<file path="src/rtl/misr_pkg.sv">
// misr_pkg: shared definitions for the MISR signature compactor.
//   - default parameter values (width, feedback mask, seed, counter width)
//   - FSM state encoding used by misr_compactor
package misr_pkg;

    localparam int unsigned MISR_WIDTH    = 3;
    localparam logic [2:0]  MISR_TAP_MASK = 3'b010;
    localparam int unsigned MISR_SEED     = 0;
    localparam int unsigned MISR_CNT_W    = 8;

    typedef enum logic [1:0] {
        ST_IDLE  = 2'd0,
        ST_RUN   = 2'd1,
        ST_CHECK = 2'd2,
        ST_DONE  = 2'd3
    } misr_state_e;

endpackage

</file>
<file path="src/rtl/misr_step.sv">
// misr_step: one combinational MISR update.
//   i_sig  - current signature
//   i_data - response word folded in this step
//   o_next - next signature
// Bit 0 always takes the MSB feedback; higher bits take it only where
// TAP_MASK has a 1.
module misr_step
    import misr_pkg::*;
#(
    parameter int unsigned          WIDTH    = MISR_WIDTH,
    parameter logic [WIDTH-1:0]     TAP_MASK = WIDTH'(MISR_TAP_MASK)
) (
    input  logic [WIDTH-1:0] i_sig,
    input  logic [WIDTH-1:0] i_data,
    output logic [WIDTH-1:0] o_next
);

    always_comb begin
        o_next    = '0;
        o_next[0] = i_sig[WIDTH-1] ^ i_data[0];
        for (int i = 1; i < int'(WIDTH); i++) begin
            o_next[i] = i_sig[i-1] ^ i_data[i] ^ (TAP_MASK[i] & i_sig[WIDTH-1]);
        end
    end

endmodule

</file>
<file path="src/rtl/misr_compactor.sv">
// misr_compactor: compacts a stream of response words into a MISR signature
// and compares it with a golden value at the end of the session.
//   clk, rst_n         - clock, synchronous active-low reset
//   start              - single-cycle session request (accepted in IDLE/DONE)
//   num_patterns       - number of responses to compact (latched on start)
//   golden             - expected signature (latched on start)
//   resp_valid/data    - response word, folded in only while running
//   busy               - session in progress (RUN or CHECK)
//   done, pass         - session finished / signature matched golden
//   signature, count   - current signature and accepted-response count
module misr_compactor
    import misr_pkg::*;
#(
    parameter int unsigned      WIDTH    = MISR_WIDTH,
    parameter logic [WIDTH-1:0] TAP_MASK = WIDTH'(MISR_TAP_MASK),
    parameter logic [WIDTH-1:0] SEED     = WIDTH'(MISR_SEED),
    parameter int unsigned      CNT_W    = MISR_CNT_W
) (
    input  logic             clk,
    input  logic             rst_n,
    input  logic             start,
    input  logic [CNT_W-1:0] num_patterns,
    input  logic [WIDTH-1:0] golden,
    input  logic             resp_valid,
    input  logic [WIDTH-1:0] resp_data,
    output logic             busy,
    output logic             done,
    output logic             pass,
    output logic [WIDTH-1:0] signature,
    output logic [CNT_W-1:0] count
);

    misr_state_e      r_state;
    misr_state_e      w_state_next;
    logic [WIDTH-1:0] r_sig;
    logic [CNT_W-1:0] r_count;
    logic [CNT_W-1:0] r_num;
    logic [WIDTH-1:0] r_golden;
    logic             r_pass;

    logic [WIDTH-1:0] w_sig_next;
    logic             w_load;
    logic             w_accept;
    logic             w_last;

    misr_step #(
        .WIDTH    (WIDTH),
        .TAP_MASK (TAP_MASK)
    ) u_step (
        .i_sig  (r_sig),
        .i_data (resp_data),
        .o_next (w_sig_next)
    );

    assign w_load   = start && (r_state == ST_IDLE || r_state == ST_DONE);
    assign w_accept = resp_valid && (r_state == ST_RUN);
    // RUN is only entered with r_num >= 1, so r_num-1 never underflows here;
    // count therefore tops out at r_num and cannot wrap.
    assign w_last   = w_accept && (r_count == r_num - CNT_W'(1));

    always_comb begin
        w_state_next = r_state;
        case (r_state)
            ST_IDLE, ST_DONE: begin
                if (start) w_state_next = (num_patterns == '0) ? ST_CHECK : ST_RUN;
            end
            ST_RUN: begin
                if (w_last) w_state_next = ST_CHECK;
            end
            ST_CHECK: w_state_next = ST_DONE;
            default:  w_state_next = ST_IDLE;
        endcase
    end

    always_ff @(posedge clk) begin
        if (!rst_n) begin
            r_state  <= ST_IDLE;
            r_sig    <= SEED;
            r_count  <= '0;
            r_num    <= '0;
            r_golden <= '0;
            r_pass   <= 1'b0;
        end else begin
            r_state <= w_state_next;
            if (w_load) begin
                r_sig    <= SEED;
                r_count  <= '0;
                r_num    <= num_patterns;
                r_golden <= golden;
                r_pass   <= 1'b0;
            end
            if (w_accept) begin
                r_sig   <= w_sig_next;
                r_count <= r_count + CNT_W'(1);
            end
            if (r_state == ST_CHECK) begin
                r_pass <= (r_sig == r_golden);
            end
        end
    end

    assign busy      = (r_state == ST_RUN) || (r_state == ST_CHECK);
    assign done      = (r_state == ST_DONE);
    assign pass      = r_pass;
    assign signature = r_sig;
    assign count     = r_count;

endmodule
</file>
<file path="config.mk">
export PLATFORM = ihp-sg13g2
export DESIGN_NAME = misr_compactor
export DESIGN_NICKNAME = d
export VERILOG_FILES = /design/src/rtl/misr_pkg.sv /design/src/rtl/misr_step.sv /design/src/rtl/misr_compactor.sv
export SDC_FILE = /design/constraint.sdc
export NUM_CORES = 1
export LEC_CHECK = 0
export ABC_CLOCK_PERIOD_IN_PS = 1830
export BUFFER_PORTS_ARGS = -buffer_cell sg13g2_buf_2
export CAP_MARGIN = 40
export CORE_ASPECT_RATIO = 0.5
export CORE_MARGIN = 20
export CORE_UTILIZATION = 30
export CTS_CLUSTER_SIZE = 6
export DETAILED_ROUTE_END_ITERATION = 12
export PLACE_DENSITY_LB_ADDON = 0.1
export SYNTH_ARGS = -nofsm -noshare
export SYNTH_HDL_FRONTEND = slang
export SYNTH_HIERARCHICAL = 1
export SYNTH_SLANG_ARGS = --single-unit
</file>
<file path="constraint.sdc">
create_clock -name clk -period 1.83 [get_ports clk]
set_clock_uncertainty 0.15 [all_clocks]
set_input_delay 0.0915 -clock clk [delete_from_list [all_inputs] [get_ports clk]]
set_output_delay 0.0915 -clock clk [all_outputs]
set_load 0.01 [all_outputs]
</file>
After elaboration in Yosys (flattened, before gate mapping). Index checks and enable logic that the tools add are counted.

Flip-flop bits (word level): 25. Logic and storage cells: 40. Input bits: 18. Output and inout port bits: 14.

Reductions and logical operators: 11. Bitwise operators: 4. Muxes and demuxes: 10. Equality and inequality tests: 7. Add/sub/neg operators: 2.

Operator list (count): $mux 8 (2); $add 8x1->8 const B (1); $eq 8x8->1 (1); $logic_not 8->1 (1); $sub 8x1->8 const B (1); $mux 2 (3); $mux 3 (2); $pmux 2 s3 (1); $eq 2x2->1 const B (2); $ne 2x2->1 const B (2); $reduce_bool 2->1 (2); $xor 1x1->1 (4); $eq 3x3->1 (1); $logic_and 1x1->1 (3); $eq 2x1->1 const B (1); $logic_not 2->1 (1); $logic_or 1x1->1 (2); $mux 1 (2); $reduce_and 2->1 (1); $reduce_or 2->1 (1).

Longest topological paths before layout. Gate-level depths: netlist (run 1).

Depth in word-level cells: 5. Gate-level depth with buffers: 6. Gate-level depth less buffers: 5.

Modules after synthesis. Netlist (run 1), hierarchy kept.

By module, submodules not included: misr_compactor (area an instance 2783.2 um^2, instances 1, cells each 188, sequential area each 1224.7 um^2); misr_step (area an instance 58.1 um^2, instances 1, cells each 4, sequential area each 0.0 um^2).

Worst setup path before layout (run 1). No wires, ideal clock.

Path kind: flip-flop to flip-flop. Start: register r_state[0]. End: register r_state[1]. Cell stages (with the launch flop): 7. Path buffers: 1. Period minus slack after synthesis: 1.138 ns. Setup slack: 0.692 ns. Data required time: 1.563 ns. Setup time: 0.117 ns. Arrival: 0.871 ns. Cells stage by stage: dfrbpq_1 -> nor2b_2 -> nand2_1 -> buf_4 -> a221oi_1 -> and3_1 -> a21o_1.

Cells in the longest elaborated chain, start to end: 5. Elaborated cells between the ends (all ways): 11. Those cells by class: eq/ne: 5; mux: 1; reduce/logical: 5.

Ends and longest elaborated chain: start, declared (RTL line misr_compactor.sv:33) `misr_state_e r_state;`; start signal, assigned (RTL line misr_compactor.sv:84) `r_state <= w_state_next;`; $eq 2x1->1 (RTL line misr_compactor.sv:56, misr_compactor.sv:63); $logic_and 1x1->1 (RTL line misr_compactor.sv:56) `assign w_accept = resp_valid && (r_state == ST_RUN);`; $logic_and 1x1->1 (RTL line misr_compactor.sv:59) `assign w_last = w_accept && (r_count == r_num - CNT_W'(1));`; $ne 2x2->1 (no line); $reduce_and 2->1 (no line).

Several ways; a longest one is shown, not always the timed one. A chain may end at the register's enable or synchronous reset.

Worst setup path in the final report (run 1).
Start: register r_state[0]. End: register r_num[2].

Cells in the longest elaborated chain, start to end: 3. Elaborated cells between the ends (all ways): 4. Those cells by class: eq/ne: 1; reduce/logical: 3.

Ends and longest elaborated chain: $eq 2x2->1 / $logic_not 2->1 (equally long branches) (RTL line misr_compactor.sv:55) `assign w_load = start && (r_state == ST_IDLE || r_state == ST_DONE);`; $logic_or 1x1->1 * (RTL line misr_compactor.sv:55); $logic_and 1x1->1 * (RTL line misr_compactor.sv:55); end signal, assigned (RTL line misr_compactor.sv:88) `r_num <= num_patterns;`; end, declared (RTL line misr_compactor.sv:37) `logic [CNT_W-1:0] r_num;`.

Every way passes the cells marked *; elsewhere a longest branch is shown, timed or not.

==> impl_metrics.env, run 1 <==
export IMPL_crit_path_start_kind="flop"
export IMPL_drv_cap=0
export IMPL_ys_types=32
export IMPL_power_mw=1.164
export IMPL_path_clk_slew_ps=50
export IMPL_worst_slew_margin_rel_pct=90.54
export IMPL_required_ps=1760
export IMPL_wl_metal3_mm=2.962
export IMPL_switching_power_uw=220.1
export IMPL_grt_start_max_net_pins=9
export IMPL_rsz0062_at_grt="no"
export IMPL_coreArea_um2=8822
export IMPL_drive_above_1_share_pct=14.65
export IMPL_yosys_mux_area_fraction_pct=0.6386
export IMPL_worstPathCellList="xnor2_1 -> nand2_2 -> buf_1 -> nand2_1 -> a21oi_1 -> dlygate4sd3_1"
export IMPL_synth_area_per_cell_um2=14.80
export IMPL_finalHoldViolations=0
export IMPL_synth_top_cell_by_area="dfrbpq_1"
export IMPL_drv_fanout=0
export IMPL_hpwlAfterDp_mm=4.855
export IMPL_portBuffers=31
export IMPL_start_util_pct=32.21
export IMPL_cts_tree="done"
export IMPL_ir_worst_vdd_mv=3.387
export IMPL_synth_xor_area_share_pct=7.152
export IMPL_synth_simple_gate_area_share_pct=27.97
export IMPL_tightest_slew_ps=237.3
export IMPL_die_w_um=177.6
export IMPL_synthTopCellsByArea="dfrbpq_1, a21oi_1, nand3_1, nand2_1, xor2_1"
export IMPL_yosysMostFrequentCell="a21oi_1"
export IMPL_synth_comb_area_leader="simple AND/OR/NAND/NOR gates"
export IMPL_synth_warnings=4
export IMPL_synthFlopType="dfrbpq_1"
export IMPL_fin_crit_sh_pct=88.50
export IMPL_area_growth_pct=28.22
export IMPL_clock_sinks=25
export IMPL_syn_area_um2=2841
export IMPL_final_nets=290
export IMPL_status="finished clean"
export IMPL_synth_seq_cells=25
export IMPL_layout_min_cycle_time_ps=1620
export IMPL_synth_top_cell_area_share_pct=43.10
export IMPL_clock_latency_ps=190
export IMPL_clkPwrFrac_pct=19.9
export IMPL_synth_compound_area_share_pct=16.03
export IMPL_htree_levels=2
export IMPL_path_class="reg -> reg"
export IMPL_diodes=0
export IMPL_clockBufferDepth=2
export IMPL_clock_fmax_ghz=0.6175
export IMPL_cts_setup_buffers=0
export IMPL_drtPass1Iterations=4
export IMPL_taps=0
export IMPL_worstPathMaxFanout=8
export IMPL_nFillCells=575
export IMPL_drcViolationCount=0
export IMPL_worstHoldPathType="in -> reg"
export IMPL_numCtsBuffers=5
export IMPL_cts_root_buf="buf_4"
export IMPL_wl_metal4_um=162
export IMPL_drt_metal2_wl_mm=2.883
export IMPL_drtIter0Drc=85
export IMPL_p_seq_share_pct=67.0
export IMPL_rows=17
export IMPL_intPower_uw=943.7
export IMPL_routedWlPerCell_um=22.01
export IMPL_p_per_area_nw_per_um2=319.5
export IMPL_tns_ps=0
export IMPL_grt_pass1_vias=1579
export IMPL_finalSetupViolCount=0
export IMPL_slew_viol_final=0
export IMPL_synth_cells=192
export IMPL_globalplace_congestion=0.5005
export IMPL_finalWirelength_mm=6.008
export IMPL_crit_slowest_cell="dlygate4sd3_1"
export IMPL_grt_usage_pct=4.411
export IMPL_antenna_found_initial=0
export IMPL_highest_layer="Metal4"
export IMPL_max_stage_delay_ps=380
export IMPL_overflow=0
export IMPL_via_per_inst=5.535
export IMPL_critPathArrivalTime_ps=1550
export IMPL_switching_share_pct=18.90
export IMPL_synth_common_cells="a21oi_1, dfrbpq_1, nand2_1, nand3_1, o21ai_1"
export IMPL_ioPinCount=32
export IMPL_final_antenna_net_count=0
export IMPL_die_area_um2=19330
export IMPL_grt_pass1_wl_mm=9.806
export IMPL_utilization_pct=41.30
export IMPL_die_h_um=108.8
export IMPL_end_kind="flop"
export IMPL_seq_area_frac_synth_pct=43.10
export IMPL_combPwrFrac_pct=13.1
export IMPL_leakagePower_nw=335.3
export IMPL_via_count=1511
[logic make-up (layout without fill, tap and decap cells)]
logic type / count (synthesis) / after routing
xor gates and xnor gates: 14 / 14
buffers and inverters: 18 / 75
and+or+nand+nor: 86 / 86
DFF: 25 / 25
AOI/OAI and AO/OA: 47 / 47
muxes: 1 / 1
other: 1 / 25
[per-layer routing]
metal / vias to the layer above / track usage, %
Metal3: 19 / 7.944
Metal5: - / 0
Metal2: 669 / 9.879
Metal4: 0 / 0
Metal1: 823 / -
[critical path: cells and delay by family (launching register included)]
kind,cells,cell delay (ps)
buffers and inverters,2,530
DFF,1,260
xor gates and xnor gates,1,250
and+or+nand+nor,2,250
AOI/OAI and AO/OA,1,60
[sequential cells by signal (all words and copies together) (netlist names)]
| register | count |
|---|---|
| signature | 3 |
| pass | 1 |
| r_state | 2 |
| r_golden | 3 |
| count | 8 |
| r_num | 8 |
[power by group through the flow]
stage / logic [mW] / registers [mW] / clock network (mW)
after floorplan: 0.0906 / 0.787 / 0
final: 0.153 / 0.780 / 0.232
after global placement: 0.130 / 0.790 / 0
after detailed placement: 0.132 / 0.790 / 0
after global routing: 0.170 / 0.781 / 0.267
after CTS: 0.153 / 0.779 / 0.244
[path summary, 6_finish.rpt]
check          startpoint            to  slack (ps)  cells past startpoint
max            r_state[0]      r_num[2]         210                      6
min          resp_data[1]  signature[1]          60                      5
max reg2reg    r_state[0]      r_num[2]         210                      6
min reg2reg   r_golden[1]   r_golden[1]         170                      2
[timing repair]
item                      4_1_cts  5_1_grt
gates resized for setup         0        0
hold endpoints to repair       16        0
hold buffers                   16        0
[cells in the final DEF (no fill, tap or decap)]
master          n
nor4_2          1
xnor2_1         6
nand2_2         1
buf_1          14
xor2_1          8
tiehi          25
nand3b_1        4
o21ai_1        11
dfrbpq_1       25
nor2b_1         5
nand2b_1        3
nand4_1         3
nor4_1          2
buf_4           5
nor3_1          4
a221oi_1        4
nor2b_2         1
a21oi_1        29
and3_1          2
or3_1           2
and2_1          7
nand2_1        22
mux2_1          1
a21o_1          1
nor2_1          8
inv_1           9
buf_2          31
nand3_1        18
nor3_2          1
a22oi_1         2
and4_1          1
or2_1           1
dlygate4sd3_1  16
[per-stage QoR]
stage               cell area, um2  hold WS, ps  std cells  worst slack [ps]
CTS                           3643        55.35        273             209.7
floorplan                     3016        27.03        216             691.7
finish                        3643        61.01        273             210.5
global placement              3293        119.3        249             484.9
detailed placement            3293        128.2        249             429.0
global route                  3643        82.82        273             122.5
[cell type report]
class,instances,area (um2),area share [%]
Clock buffer,5,72.58,1.992
Clock inverter,3,16.33,0.4482
Inverter,6,32.66,0.8964
Multi-Input combinational cell,148,1471,40.39
Sequential cell,25,1225,33.62
Tie cell,25,181.4,4.980
Timing Repair Buffer,61,644.1,17.68
No activity file was read; power rests on OpenSTA's default activity.
==> run 2, diff against run 1 <==
--- a/config.mk
+++ b/config.mk
@@ -6,14 +6,17 @@
 export NUM_CORES = 1
 export LEC_CHECK = 0
 export ABC_CLOCK_PERIOD_IN_PS = 1830
-export BUFFER_PORTS_ARGS = -buffer_cell sg13g2_buf_2
+export BUFFER_PORTS_ARGS = -buffer_cell sg13g2_buf_4
 export CAP_MARGIN = 40
+export CELL_PAD_IN_SITES_DETAIL_PLACEMENT = 1
+export CELL_PAD_IN_SITES_GLOBAL_PLACEMENT = 1
 export CORE_ASPECT_RATIO = 0.5
 export CORE_MARGIN = 20
 export CORE_UTILIZATION = 30
 export CTS_CLUSTER_SIZE = 6
 export DETAILED_ROUTE_END_ITERATION = 12
 export PLACE_DENSITY_LB_ADDON = 0.1
+export REMOVE_ABC_BUFFERS = 1
 export SYNTH_ARGS = -nofsm -noshare
 export SYNTH_HDL_FRONTEND = slang
 export SYNTH_HIERARCHICAL = 1
==> impl_metrics.env, run 2 (same netlist as run 1, synthesis figures left out) <==
export IMPL_slew_viol_final=0
export IMPL_drive_above_1_share_pct=14.60
export IMPL_final_cell_mix="buf_4, a21oi_1, dfrbpq_1, tiehi, nand2_1"
export IMPL_clock_sinks=25
export IMPL_die_h_um=108.8
export IMPL_fin_crit_sh_pct=78.95
export IMPL_start_util_pct=32.21
export IMPL_clock_latency_ps=190
export IMPL_hpwlAfterDp_mm=5.234
export IMPL_grt_usage_pct=4.875
export IMPL_crit_path_start_kind="flop"
export IMPL_tns_ps=0
export IMPL_overflow=0
export IMPL_via_per_inst=5.540
export IMPL_end_kind="flop"
export IMPL_layout_commonest_cell="buf_4"
export IMPL_reg2reg_to="r_state[1]"
export IMPL_p_per_area_nw_per_um2=309.7
export IMPL_finalHoldViolations=0
export IMPL_ioPinCount=32
export IMPL_htree_levels=2
export IMPL_area_growth_pct=35.06
export IMPL_finalSetupViolCount=0
export IMPL_leakagePower_nw=305.9
export IMPL_layout_min_cycle_time_ps=1445
export IMPL_drtPass1Iterations=4
export IMPL_place_area_um2=3455
export IMPL_final_cell_area_um2=3837
export IMPL_path_class="reg -> reg"
export IMPL_drcViolationCount=0
export IMPL_finalWirelength_mm=6.658
export IMPL_grt_pass1_vias=1663
export IMPL_crit_slowest_cell="dfrbpq_1"
export IMPL_critPathArrivalTime_ps=1370
export IMPL_status="finished clean"
export IMPL_grt_pass1_wl_mm=10.83
export IMPL_setup_worst_path_end="r_state[1]"
export IMPL_ir_worst_vdd_mv=4.223
export IMPL_grt_start_max_net_pins=9
export IMPL_worst_slew_margin_rel_pct=89.90
export IMPL_crit_buf_inv=0
export IMPL_drtIter0Drc=60
export IMPL_worstPathMaxFanout=8
export IMPL_worstSetupPathDepth=5
export IMPL_rows=17
export IMPL_rsz0062_at_grt="no"
export IMPL_via_count=1518
export IMPL_max_stage_delay_ps=260
export IMPL_path_clk_slew_ps=50
export IMPL_rr_worst_depth=5
export IMPL_diodes=0
export IMPL_numCtsBuffers=5
export IMPL_die_area_um2=19330
export IMPL_worstHoldPathType="in -> reg"
export IMPL_required_ps=1760
export IMPL_setup_worst_path_start="r_state[0]"
export IMPL_r2r_start="r_state[0]"
export IMPL_cpLargestDelayFamily="simple AND/OR/NAND/NOR gates"
export IMPL_cts_tree="done"
export IMPL_r2r_slack_ps=390
export IMPL_cts_root_buf="buf_4"
export IMPL_coreArea_um2=8822
export IMPL_final_nets=291
export IMPL_drv_cap=0
export IMPL_portBuffers=31
export IMPL_taps=0
export IMPL_routedWlPerCell_um=24.30
export IMPL_globalplace_congestion=0.5102
export IMPL_tightest_slew_ps=253.4
export IMPL_worstPathCellList="nor2b_2 -> nand2_1 -> a221oi_1 -> and3_1 -> a21o_1"
export IMPL_die_w_um=177.6
export IMPL_antenna_found_initial=0
export IMPL_clockBufferDepth=2
export IMPL_final_antenna_net_count=0
export IMPL_drv_fanout=0
export IMPL_cts_setup_buffers=0
export IMPL_clock_fmax_ghz=0.6921
==> run 2: cell types whose count changed in the layout (fill, tap and decap cells not counted) <==
cell and delta:
dlygate4sd3_1 +2, buf_2 -31, buf_4 +31, buf_1 -1
==> run 2: stage by stage <==
| stage | instances | total power [mW] | utilization, % | worst slack [ps] | hold slack, ps |
|---|---|---|---|---|---|
| floorplan | 204 | 0.8680 | - | 381.9 | 27.03 |
| global placement | 248 | 0.9324 | 39.16 | 304.8 | 118.1 |
| detailed placement | 248 | 0.9361 | 39.16 | 368.1 | 119.1 |
| CTS | 274 | 1.199 | 43.50 | 344.4 | 54.66 |
| global route | 274 | 1.240 | 43.50 | 269.4 | 64.55 |
| finish | 274 | 1.189 | 43.50 | 385.2 | 57.75 |
==> run 2: area by class of cell <==
cell class	instances	area (um2)
sequential	25	1225
tie	25	181.4
multi-input combinational	148	1471
fill	638	4984
clock inverter	3	16.33
timing repair buffer	62	838.3
inverter	6	32.66
clock buffer	5	72.58
==> run 2: power by group <==
group,total (mW),switching [mW],internal (mW)
sequential,0.781,0.0184,0.762
clock,0.239,0.132,0.106
combinational,0.169,0.0812,0.0878
==> run 2: worst reg2reg max path, stage by stage, from the launching register on <==
cell      delay, ps
dfrbpq_1        260
nor2b_2         160
nand2_1         240
a221oi_1        220
and3_1          180
a21o_1          110
==> run 2: what timing repair did <==
action / CTS / global route
gates resized for setup: 0 / 0
setup endpoints to repair: 0 / 0
endpoints found under the hold margin: 16 / 0
hold buffers: 18 / 0
==> run 2: worst min-delay path by stage <==
stage	startpoint	to	cells after the start	slack (ps)
after floorplan	rst_n	r_state[0]	2	30
after global placement	rst_n	count[6]	3	120
after detailed placement	rst_n	count[4]	3	120
after CTS	resp_valid	signature[0]	4	50
after global routing	start	r_golden[0]	4	60
final	resp_data[1]	signature[1]	5	60
==> run 2: layer usage <==
layer	wire [um]	track usage (%)	up-vias
Metal5	0	0	-
Metal1	-	-	826
Metal4	111	0.09276	0
Metal2	3404	11.50	673
Metal3	3142	8.252	19
==> run 3, diff against run 2 <==
--- a/config.mk
+++ b/config.mk
@@ -5,7 +5,7 @@
 export SDC_FILE = /design/constraint.sdc
 export NUM_CORES = 1
 export LEC_CHECK = 0
-export ABC_CLOCK_PERIOD_IN_PS = 1830
+export ABC_CLOCK_PERIOD_IN_PS = 1500
 export BUFFER_PORTS_ARGS = -buffer_cell sg13g2_buf_4
 export CAP_MARGIN = 40
 export CELL_PAD_IN_SITES_DETAIL_PLACEMENT = 1
==> constraint.sdc (replaced) <==
create_clock -name clk -period 1.5 [get_ports clk]
set_clock_uncertainty 0.15 [all_clocks]
set_input_delay 0.075 -clock clk [delete_from_list [all_inputs] [get_ports clk]]
set_output_delay 0.075 -clock clk [all_outputs]
set_load 0.01 [all_outputs]
==> impl_metrics.env, run 3 (same netlist as run 1, synthesis figures left out) <==
export IMPL_hpwlAfterDp_mm=5.190
export IMPL_dp_cells=251
export IMPL_wl_metal3_mm=3.006
export IMPL_area_growth_pct=34.16
export IMPL_drcViolationCount=0
export IMPL_clock_fmax_ghz=0.7295
export IMPL_layoutNonFillerInstCount=274
export IMPL_drv_cap=0
export IMPL_via_count=1499
export IMPL_p_per_area_nw_per_um2=378.5
export IMPL_postCtsHoldBufs=15
export IMPL_finalWirelength_mm=6.622
export IMPL_clock_latency_ps=200
export IMPL_clock_sinks=25
export IMPL_die_h_um=108.8
export IMPL_path_clk_slew_ps=50
export IMPL_multiInputGateArea_um2=1471
export IMPL_combPwrFrac_pct=14.0
export IMPL_layout_min_cycle_time_ps=1371
export IMPL_globalplace_congestion=0.5084
export IMPL_drt_metal2_wl_mm=3.561
export IMPL_clockBufferDepth=2
export IMPL_layout_commonest_cell="buf_4"
export IMPL_die_area_um2=19330
export IMPL_numCtsBuffers=5
export IMPL_worst_slew_margin_rel_pct=91.37
export IMPL_grt_usage_pct=4.804
export IMPL_final_nets=291
export IMPL_worstHoldPathType="in -> reg"
export IMPL_nFillCells=632
export IMPL_critPathArrivalTime_ps=1310
export IMPL_overflow=0
export IMPL_rows=17
export IMPL_cts_tree="done"
export IMPL_grt_start_max_net_pins=9
export IMPL_place_area_um2=3478
export IMPL_rsz0062_at_grt="no"
export IMPL_fin_crit_sh_pct=91.39
export IMPL_drv_fanout=0
export IMPL_grt_pass1_wl_mm=10.63
export IMPL_cts_root_buf="buf_4"
export IMPL_leakagePower_nw=308.7
export IMPL_grt_pass1_vias=1655
export IMPL_taps=0
export IMPL_portBuffers=31
export IMPL_antenna_found_initial=0
export IMPL_switching_share_pct=19.33
export IMPL_path_class="in -> reg"
export IMPL_intPower_mw=1.164
export IMPL_cts_setup_buffers=0
export IMPL_final_cell_mix="buf_4, a21oi_1, dfrbpq_1, tiehi, nand2_1"
export IMPL_finalHoldViolations=0
export IMPL_switching_power_uw=279.0
export IMPL_die_w_um=177.6
export IMPL_ioPinCount=32
export IMPL_htree_levels=2
export IMPL_routedWlPerCell_um=24.17
export IMPL_ir_worst_vdd_mv=2.969
export IMPL_coreArea_um2=8822
export IMPL_start_util_pct=32.21
export IMPL_status="finished clean"
export IMPL_diodes=0
export IMPL_required_ps=1430
export IMPL_final_antenna_net_count=0
export IMPL_wl_metal4_um=54
export IMPL_cts_repair_resized=0
export IMPL_clkPwrFrac_pct=20.0
export IMPL_tns_ps=0
export IMPL_final_cell_area_um2=3812
export IMPL_drtIter0Drc=38
export IMPL_slew_viol_final=0
export IMPL_drtPass1Iterations=4
export IMPL_crit_path_start_kind="input port"
export IMPL_utilization_pct=43.21
export IMPL_finalSetupViolCount=0
export IMPL_worstPathMaxFanout=2
export IMPL_tightest_slew_ps=216.5
export IMPL_drive_above_1_share_pct=14.96
export IMPL_end_kind="flop"
export IMPL_seq_area_um2=1225
export IMPL_via_per_inst=5.471
export IMPL_p_seq_share_pct=66.0
run 3: changes by cell type in the layout (fill, tap and decap cells not counted), sizes merged:
cell	delta
buf	+3
dlygate4sd3	-3
run 3: worst max-delay path: stages:
cell and delay [ps]:
dlygate4sd3_1 370, buf_4 80, nor4_1 220, and2_1 150
o21ai_1 80, a221oi_1 210, a21o_1 110
run 3: final timing paths:
check	end	startpoint	cells after the start	slack, ps
worst max-delay path	r_state[1]	num_patterns[4]	7	130
worst max register to register	r_state[1]	r_state[0]	5	180
worst min register to register	r_golden[1]	r_golden[1]	2	170
worst min-delay path	signature[1]	resp_data[1]	5	40
run 3: per-stage QoR:
stage	setup WS (ps)	power [mW]	hold slack [ps]
floorplan	51.85	1.059	10.53
detailed placement	190.2	1.142	106.3
CTS	111.9	1.461	15.26
global placement	238.7	1.138	103.3
finish	129.2	1.443	35.40
global route	3.504	1.509	27.77
run 3: power by group through the flow:
stage	logic [mW]	clock network, mW	registers (mW)
floorplan	0.0988	0	0.960
global placement	0.175	0	0.964
detailed placement	0.177	0	0.965
CTS	0.203	0.307	0.951
global route	0.225	0.330	0.953
finish	0.202	0.289	0.952
run 3: area by class of cell:
type / count / area share, %
tie cells: 25 / 4.760
clock buffers: 5 / 1.904
repair buffers: 62 / 21.32
flip-flops and latches: 25 / 32.13
clock inverters: 3 / 0.4284
multi-input cells: 148 / 38.60
inverters: 6 / 0.8567
run 3: layer usage:
layer | part of all wire (%) | track usage (%)
Metal5 | 0 | 0
Metal2 | 54 | 11.39
Metal3 | 45 | 8.161
Metal4 | 0.82 | 0
